### config.mk
export PLATFORM = asap7
export DESIGN_NAME = common_fifo_buffer
export DESIGN_NICKNAME = d
export VERILOG_FILES = /design/src/rtl/common_fifo_buffer.sv
export SDC_FILE = /design/constraint.sdc
export NUM_CORES = 1
export LEC_CHECK = 0
export BUFFER_PORTS_ARGS = -buffer_cell BUFx2_ASAP7_75t_R
export CAP_MARGIN = 25
export CORE_MARGIN = 1
export CORE_UTILIZATION = 55
export CORNER = WC
export DETAILED_ROUTE_END_ITERATION = 10
export PLACE_DENSITY = 0.79
export SLEW_MARGIN = 15
export SYNTH_ARGS = -nofsm -noshare
export SYNTH_HDL_FRONTEND = slang
export SYNTH_SLANG_ARGS = --single-unit
### constraint.sdc
# times in ps, capacitances in fF
create_clock -name clk -period 341 [get_ports clk]
set_input_delay 51.15 -clock clk [delete_from_list [all_inputs] [get_ports clk]]
set_output_delay 51.15 -clock clk [all_outputs]
set_load 1 [all_outputs]
### src/rtl/common_fifo_buffer.sv
// Synchronous valid/ready FIFO stage that decouples consumer back-pressure from the upstream arbiter.
// Define COMMON_FIFO_BUFFER_FULL_PASSTHROUGH_EN to accept a write while full if the head is popping in the same cycle.
module common_fifo_buffer #(
  parameter int unsigned BUFFER_WIDTH      = 1,
  parameter int unsigned BUFFER_DEPTH_LOG2 = 2
) (
  input  logic                         clk,
  input  logic                         reset,
  input  logic [BUFFER_WIDTH-1:0]      prev_i_data,
  input  logic                         prev_i_valid,
  output logic                         prev_o_ready,
  output logic [BUFFER_WIDTH-1:0]      next_o_data,
  output logic                         next_o_valid,
  input  logic                         next_i_ready,
  output logic [BUFFER_DEPTH_LOG2:0]   o_count
);

  localparam int unsigned PTR_W = BUFFER_DEPTH_LOG2;
  localparam int unsigned CNT_W = BUFFER_DEPTH_LOG2 + 1;
  localparam int unsigned DEPTH = 1 << BUFFER_DEPTH_LOG2;

  logic [BUFFER_WIDTH-1:0] mem_q [DEPTH];
  logic [PTR_W-1:0]        wr_ptr_q, wr_ptr_d;
  logic [PTR_W-1:0]        rd_ptr_q, rd_ptr_d;
  logic [CNT_W-1:0]        count_q, count_d;
  logic                    empty, full, push, pop;

  assign empty = (count_q == '0);
  assign full  = (count_q == CNT_W'(DEPTH));

  // Ready decodes only the registered count, unless passthrough lets a same-cycle pop free the slot.
`ifdef COMMON_FIFO_BUFFER_FULL_PASSTHROUGH_EN
  assign prev_o_ready = ~full | next_i_ready;
`else
  assign prev_o_ready = ~full;
`endif

  assign next_o_valid = ~empty;
  assign next_o_data  = mem_q[rd_ptr_q] & {BUFFER_WIDTH{next_o_valid}};
  assign o_count      = count_q;

  assign push = prev_i_valid & prev_o_ready;
  assign pop  = next_o_valid & next_i_ready;

  always_comb begin
    wr_ptr_d = wr_ptr_q;
    rd_ptr_d = rd_ptr_q;
    count_d  = count_q;
    if (push) wr_ptr_d = wr_ptr_q + PTR_W'(1);
    if (pop)  rd_ptr_d = rd_ptr_q + PTR_W'(1);
    case ({push, pop})
      2'b10:   count_d = count_q + CNT_W'(1);
      2'b01:   count_d = count_q - CNT_W'(1);
      default: count_d = count_q;
    endcase
  end

  always_ff @(posedge clk or negedge reset) begin
    if (!reset) begin
      wr_ptr_q <= '0;
      rd_ptr_q <= '0;
      count_q  <= '0;
    end else begin
      wr_ptr_q <= wr_ptr_d;
      rd_ptr_q <= rd_ptr_d;
      count_q  <= count_d;
    end
  end

  // Storage is intentionally left unreset; the AND gate on next_o_data hides stale contents.
  always_ff @(posedge clk) begin
    if (push) mem_q[wr_ptr_q] <= prev_i_data;
  end

endmodule

==> flow_summary.ini, run 1 <==
[status]
run_status = finished, violations left
violations = negative setup slack

[clocking]
root_buffer = BUFx2
cts_tree = built
clk_latency_ps = 59
h-tree-depth = 1
clock-sinks = 11
clk_path_buf_depth = 2
clk_pin_slew_ps = 33
cts_buffers = 3

[timing]
setup_viol = 1
grt_setup_unrepaired = yes
fin_crit_ps = 362
fin_crit_sh = 1.06
tightest_slew_ps = 76.0
drv_slew = 0
setup_ws_ps = -21.4
hold_viol = 0
relSlewSlack = 0.762
fin_tns_setup_ps = -21.4
fmax_mhz = 2760
finClkSkew_ps = 3.92

[die]
die_x_um = 6.18
pin_count = 11
initial_utilization = 0.578
dieArea_um2 = 38.2
die_h_um = 6.18
placementRows = 15
core_um2 = 16.6

[critical_path]
rr_endpoint = mem_q[1]
crit_chain = NAND2x1, OA211x2, OA21x2, BUFx3
crit_required_ps = 290
end_kind = primary output
r2r-start = o_count[0]
path_delay_family = flip-flops
crit_type = flop to primary output
path_buf_inv = 1
critical_path.max_fanout = 5
cpMaxStageDelayCell = DFFASRHQNx1
cp-startpoint = rd_ptr_q[1]
r2r_slack_ps = 29
critPathMaxStageDelay_ps = 114
crit_arrival_ps = 311
critPathLaunchType = flop
reg2reg_depth = 4

[hold_path]
min_path_type = input pin to async pin

[drt]
routed_wl_um = 154
routed_via_density = 5.45
first_pass_iters = 4
wl_per_cell_um = 1.23
route.detailed.drc = 0
vias = 681
drt-initial-drc-count = 2
drtAntennaViolNets = 0

[yosys]
synth_comb_area_leader = simple AND/OR/NAND/NOR gates
syn_area_um2 = 9.61
synth_adder_area_share = 0
synth.area.top_cells = DFFASRHQNx1 (28%), DFFHQNx1 (12%), INVx1 (5.5%), AND4x1 (5.3%), NAND3x1 (5.0%)
yosysSeqAreaShare = 0.398
syn_inst = 73
yosysTopAreaCellShare = 0.276
yosys.area_share.simple = 0.276
ys_seq_elements = 11
synthDistinctLibCells = 24
yosys_warnings = 1
synth_compound_area_frac = 0.141
synth.avg_cell_area_um2 = 0.132
yosysTopAreaCell = DFFASRHQNx1
synth_xor_area_frac = 0.0668

[pwr]
total_power_w = 0.000187
ir_drop_mv = 4.53
p_leak_nw = 110
powerDensity_nw_per_um2 = 15800

[global_routing]
grt_max_degree = 10
grt_pass1_vias = 634
grt_usage = 0.0584
grt_pass1_wl_um = 267
gr-total-overflow = 0

[finish]
final_core_util = 0.714
antennaDiodeCount = 0
layout.nets = 101
fillers = 91
final_common_cell = BUFx2
area_growth_pct = 23.5
layout_common_cells = BUFx2 (16), INVx1 (11), DFFASRHQNx1 (7), TIEHIx1 (7)
drive_gt1_frac = 0.432

[placed_design]
pre_cts_slack_ps = 24.0
dp_hpwl_um = 121
port_buffers = 10
gp_congestion = 0.508

[run]
drv_cap = 0
## cell type report
class | instances | area (um^2) | share of cell area
inverters | 13 | 0.598 | 0.0504
tie cells | 7 | 0.306 | 0.0258
flip-flops and latches | 11 | 3.82 | 0.322
clock buffers | 4 | 0.292 | 0.0246
repair buffers | 17 | 1.31 | 0.111
well taps | 30 | 0.875 | 0.0737
multi-input cells | 43 | 4.67 | 0.393
## kinds of logic (layout without fill, tap and decap cells)
logic type / Yosys count / in the layout
and+or+nand+nor: 26 / 26
xor gates and xnor gates: 4 / 4
DFF: 11 / 11
other: 1 / 7
buffers and inverters: 18 / 34
AOI/OAI and AO/OA: 13 / 13
## through the flow
stage	instance area, um^2	hold WS (ps)	std cells
final	11.9	6.40	125
after global routing	11.9	5.46	125
after CTS	11.8	6.69	125
after detailed placement	11.3	52.5	119
after global placement	11.3	52.2	119
after floorplan	9.87	22.9	79
## state kept, by name, indices dropped and copies added, names as in the netlist
register  count
mem_q         4
o_count       3
rd_ptr_q      2
wr_ptr_q      2
## cells in the mapped netlist
cell type,count
INVx1,12
DFFASRHQNx1,7
AND4x1,5
DFFHQNx1,4
OA211x2,4
OR3x1,4
AND3x1,3
AO21x1,3
AO21x2,3
BUFx2,3
NAND2x1,3
NAND3x1,3
NOR2x1,3
BUFx6f,2
OA21x2,2
OR2x2,2
XNOR2x2,2
XOR2x2,2
AND2x2,1
AOI21x1,1
INVx2,1
NAND2x2,1
OR5x1,1
TIEHIx1,1
## worst register-to-register path, stage delays in order (launching register included)
cell         delay (ps)
DFFASRHQNx1         115
NAND2x2              34
OA21x2               64
AND4x1               55
AO21x2               26
## repair_timing
action | CTS | global route
setup endpoints to repair | 2 | 5
gates cloned | 0 | 0
hold buffers | 1 | 0
endpoints found under the hold margin | 7 | 0
setup buffers | 1 | 1
resized for setup | 2 | 5
pin swaps | 1 | 1
## worst max-delay path by stage
| stage | slack (ps) | depth (start not counted) | endpoint |
|---|---|---|---|
| after detailed placement | 24 | 4 | o_count[0] |
| after CTS | -22 | 4 | next_o_data |
| after global routing | -31 | 4 | next_o_data |
| after floorplan | 25 | 5 | mem_q[0] |
| final | -21 | 4 | next_o_data |
| after global placement | 28 | 4 | o_count[0] |
## per-layer routing
metal  wire, um  vias to the layer above  GRT usage
M7            0                        -          0
M6            0                        0          0
M5           10                        0     0.0348
M4           12                       11     0.0211
M3           75                       39      0.107
M2           56                      355      0.127
M1            -                      276          -
## where the power goes
group	switching, W	internal [W]	total, W
registers	0.0000135	0.0000536	0.0000671
clock network	0.00000995	0.00000923	0.0000192
logic	0.0000441	0.0000569	0.000101
Power figures use the tool's default switching activity.
==> run 2, diff against run 1 <==
- clock period: 341 -> 370 ps (I/O delays scaled with it)
==> flow_summary.ini, run 2 (synthesis gave the netlist of run 1 again) <==
[die]
die_x_um = 6.18
die_h_um = 6.18
core_um2 = 16.6
dieArea_um2 = 38.2
pin_count = 11
placementRows = 15
initial_utilization = 0.578

[global_routing]
grt_pass1_wl_um = 263
grt_util_m2 = 0.121
grt_max_degree = 10
grt_most_used_layer = M2
grt_pass1_vias = 667
grt_usage = 0.0563
grt_use_m3 = 0.116
grtUsagem4 = 0.0141
gr-total-overflow = 0

[pwr]
p_clk_frac = 0.102
p_switching_w = 0.0000617
ir_drop_mv = 5.43
swShare = 0.361
combPwrFrac = 0.526
p_leak_nw = 107
seqPwrFrac = 0.373
intPower_w = 0.000109
powerDensity_nw_per_um2 = 14500

[finish]
top_register = mem_q
layout.nets = 101
design_area_um2 = 11.8
final_common_cell = BUFx2
largest_reg_flops = 4
drive_gt1_frac = 0.411
fillers = 94
layout_common_cells = BUFx2 (18), INVx1 (12), DFFASRHQNx1 (7), TIEHIx1 (7), AND4x1 (5)
antennaDiodeCount = 0
area_growth_pct = 22.9
final_core_util = 0.711

[critical_path]
r2r-start = o_count[1]
cp-startpoint = rd_ptr_q[1]
critical_path.max_fanout = 5
crit_type = flop to primary output
crit_required_ps = 315
end_kind = primary output
critPathLaunchType = flop
cpMaxStageDelayCell = DFFASRHQNx1
critPathMaxStageDelay_ps = 116
crit_arrival_ps = 315
crit_chain = NAND2x1, OA211x2, OA21x2, BUFx3

[timing]
drv_slew = 0
hold_viol = 0
grt_setup_unrepaired = yes
fmax_mhz = 2700
setup_viol = 1
finClkSkew_ps = 3.57
fin_crit_sh = 1.00
relSlewSlack = 0.626
fin_tns_setup_ps = -0.364
fin_crit_ps = 370
setup_ws_ps = -0.364
tightest_slew_ps = 120

[clocking]
clk_path_buf_depth = 2
clk_pin_slew_ps = 33
cts_buffers = 3
clock-sinks = 11
h-tree-depth = 1
clk_latency_ps = 57
root_buffer = BUFx2
cts_tree = built

[placed_design]
place_area_um2 = 11.0
gp_congestion = 0.493
port_buffers = 10
dp_hpwl_um = 117

[drt]
drt-initial-drc-count = 4
wl_per_cell_um = 1.26
first_pass_iters = 2
routed_wl_um = 158
wl_m2_um = 58
vias = 674
dr_wl_m4_um = 12
routed_via_density = 5.39
route.detailed.drc = 0
drtAntennaViolNets = 0
wl_m3_um = 81

[run]
drv_cap = 0

[status]
run_status = finished, violations left
violations = negative setup slack

[hold_path]
min_path_type = input pin to async pin
==> run 2: stage by stage <==
stage | setup slack (ps) | instances | total power [W] | hold WS (ps)
2_1_floorplan | 53.6 | 79 | 0.000136 | 27.3
3_3_place_gp | 44.8 | 115 | 0.000145 | 56.4
3_5_place_dp | 41.0 | 115 | 0.000146 | 58.0
4_1_cts | -1.18 | 125 | 0.000171 | 12.9
5_1_grt | -9.10 | 125 | 0.000177 | 13.8
6_report | -0.364 | 125 | 0.000171 | 14.5
==> run 2: layout make-up <==
class / instances / area, um^2 / share of cell area
timing repair buffer: 17 / 1.28 / 0.109
clock buffer: 4 / 0.292 / 0.0247
tap: 30 / 0.875 / 0.0741
sequential: 11 / 3.82 / 0.323
tie: 7 / 0.306 / 0.0259
inverter: 13 / 0.583 / 0.0494
multi-input combinational: 43 / 4.65 / 0.394
==> run 2: per-layer routing <==
metal / vias up / part of all wire
M5: 0 / 0.038
M7: - / 0
M1: 276 / -
M2: 357 / 0.37
M3: 32 / 0.51
M4: 9 / 0.076
M6: 0 / 0
==> run 2: repair_timing <==
item | 4_1_cts | 5_1_grt
pin swaps | 3 | 0
gates resized for setup | 1 | 0
setup buffers | 5 | 0
endpoints found under the hold margin | 7 | 0
setup endpoints to repair | 1 | 1
hold buffers | 1 | 0
==> run 2: critical path: cells and delay by family, from the launching register on <==
family,cells,cell delay (ps)
compound gates,2,93
flops,1,116
buf+inv,1,27
simple gates,1,21
==> run 2: worst paths after layout <==
check	endpoint	slack (ps)	depth (start not counted)
max	next_o_data	-0.4	4
min	o_count[1]	15	2
max reg2reg	mem_q[0]	43	5
min reg2reg	mem_q[2]	104	2
max in group asynchronous	wr_ptr_q[0]	335	2
min in group clk	mem_q[3]	36	2
==> run 2: power by group through the flow <==
| stage | Combinational, W | Clock, W | Sequential, W |
|---|---|---|---|
| floorplan | 0.0000760 | 0 | 0.0000600 |
| global placement | 0.0000757 | 0 | 0.0000689 |
| detailed placement | 0.0000765 | 0 | 0.0000694 |
| CTS | 0.0000898 | 0.0000176 | 0.0000636 |
| global route | 0.0000942 | 0.0000183 | 0.0000646 |
| finish | 0.0000899 | 0.0000174 | 0.0000637 |
==> run 3, diff against run 2 <==
- CORE_MARGIN: 1 -> 3
==> flow_summary.ini, run 3 (synthesis gave the netlist of run 1 again) <==
[status]
run_status = complete, no violations

[timing]
setup_viol = 0
fmax_mhz = 2710
hold_viol = 0
timing.hold.ws_ps = 13.1
drv_slew = 0
fin_crit_ps = 370
fin_crit_sh = 0.999
finClkSkew_ps = 4.33
tightest_slew_ps = 100
relSlewSlack = 0.687
grt_setup_unrepaired = yes

[drt]
routed_wl_um = 177
dr_wl_m4_um = 16
wl_per_cell_um = 1.42
wl_m2_um = 68
first_pass_iters = 2
wl_m3_um = 81
routed_via_density = 5.26
vias = 657
route.detailed.drc = 0
drtAntennaViolNets = 0
drt-initial-drc-count = 18

[placed_design]
dp_hpwl_um = 147
gp_congestion = 0.525
port_buffers = 10

[die]
pin_count = 11
core_um2 = 15.5
placementRows = 14
initial_utilization = 0.619
die_h_um = 10.2
die_x_um = 10.2
dieArea_um2 = 104

[clocking]
cts_tree = built
cts_buffers = 3
clk_pin_slew_ps = 31
root_buffer = BUFx2
clock-sinks = 11
h-tree-depth = 1
clk_path_buf_depth = 2
clk_latency_ps = 59

[global_routing]
grt_pass1_vias = 637
grt_pass1_wl_um = 290
grt_max_degree = 10
gr-total-overflow = 0
grt_usage = 0.0230

[finish]
fillers = 88
largest_reg_flops = 4
area_growth_pct = 23.7
drive_gt1_frac = 0.423
final_core_util = 0.766
antennaDiodeCount = 0
layout_common_cells = BUFx2 (21), INVx1 (12), DFFASRHQNx1 (7), TIEHIx1 (7), AND4x1 (5)
top_register = mem_q
layout.nets = 103
final_common_cell = BUFx2

[critical_path]
crit_required_ps = 315
path_delay_family = flip-flops
critPathMaxStageDelay_ps = 115
critPathLaunchType = flop
cpMaxStageDelayCell = DFFASRHQNx1
crit_chain = NAND2x1, OA211x2, OA21x2, BUFx3
end_kind = primary output
crit_type = flop to primary output
critical_path.max_fanout = 5
path_buf_inv = 1
crit_arrival_ps = 314
r2r-start = o_count[0]
cp-startpoint = rd_ptr_q[1]

[run]
drv_cap = 0

[pwr]
total_power_w = 0.000173
ir_drop_mv = 3.91
p_leak_nw = 109
powerDensity_nw_per_um2 = 14600

[hold_path]
min_path_type = input pin to async pin
-- run 3: cell types whose count changed in the layout (fill, tap and decap cells not counted) --
| cell | previous run | this run |
|---|---|---|
| BUFx3 | 3 | 2 |
| BUFx2 | 18 | 21 |
-- run 3: metrics by stage --
step	worst slack [ps]	area, um^2	TNS [ps]	instances
after floorplan	53.6	9.87	0	79
after global placement	47.7	11.1	0	114
after detailed placement	41.7	11.1	0	114
after CTS	-0.550	11.9	-0.550	125
after global routing	-10.5	11.9	-10.5	125
final	0.319	11.9	0	125
-- run 3: power by group --
group	internal, W	switching [W]	leakage [nW]
sequential	0.0000494	0.0000123	28.8
clock	0.00000850	0.00000867	3.77
combinational	0.0000527	0.0000413	76.3
total	0.000111	0.0000623	109
-- run 3: metal layers --
layer,part of all wire,vias up,track usage
M7,0,-,0
M6,0,0,0
M5,0.062,0,0.0164
M4,0.090,8,0.0119
M3,0.46,24,0.0414
M2,0.38,345,0.0440
M1,-,280,-
-- run 3: worst paths after layout --
path | end | slack, ps | cells past startpoint
worst max register to register | mem_q[0] | 48 | 5
max in group asynchronous | o_count[2] | 337 | 2
min in group clk | mem_q[3] | 34 | 2
worst min-delay path | wr_ptr_q[1] | 13 | 2
worst max-delay path | next_o_data | 0.3 | 4
worst min register to register | mem_q[2] | 102 | 2
-- run 3: timing repair --
| action | 4_1_cts | 5_1_grt |
|---|---|---|
| hold buffers | 1 | 0 |
| endpoints found under the hold margin | 7 | 0 |
| pin swaps | 1 | 1 |
| endpoints found under the setup margin | 1 | 1 |
| setup buffers | 6 | 0 |
| resized for setup | 1 | 0 |
-- run 3: layout make-up --
type                       count  area [um^2]  area share
timing repair buffer          19         1.41       0.119
clock buffer                   4        0.292      0.0245
tie                            7        0.306      0.0258
inverter                      13        0.583      0.0491
tap                           28        0.816      0.0687
sequential                    11         3.82       0.321
multi-input combinational     43         4.65       0.391
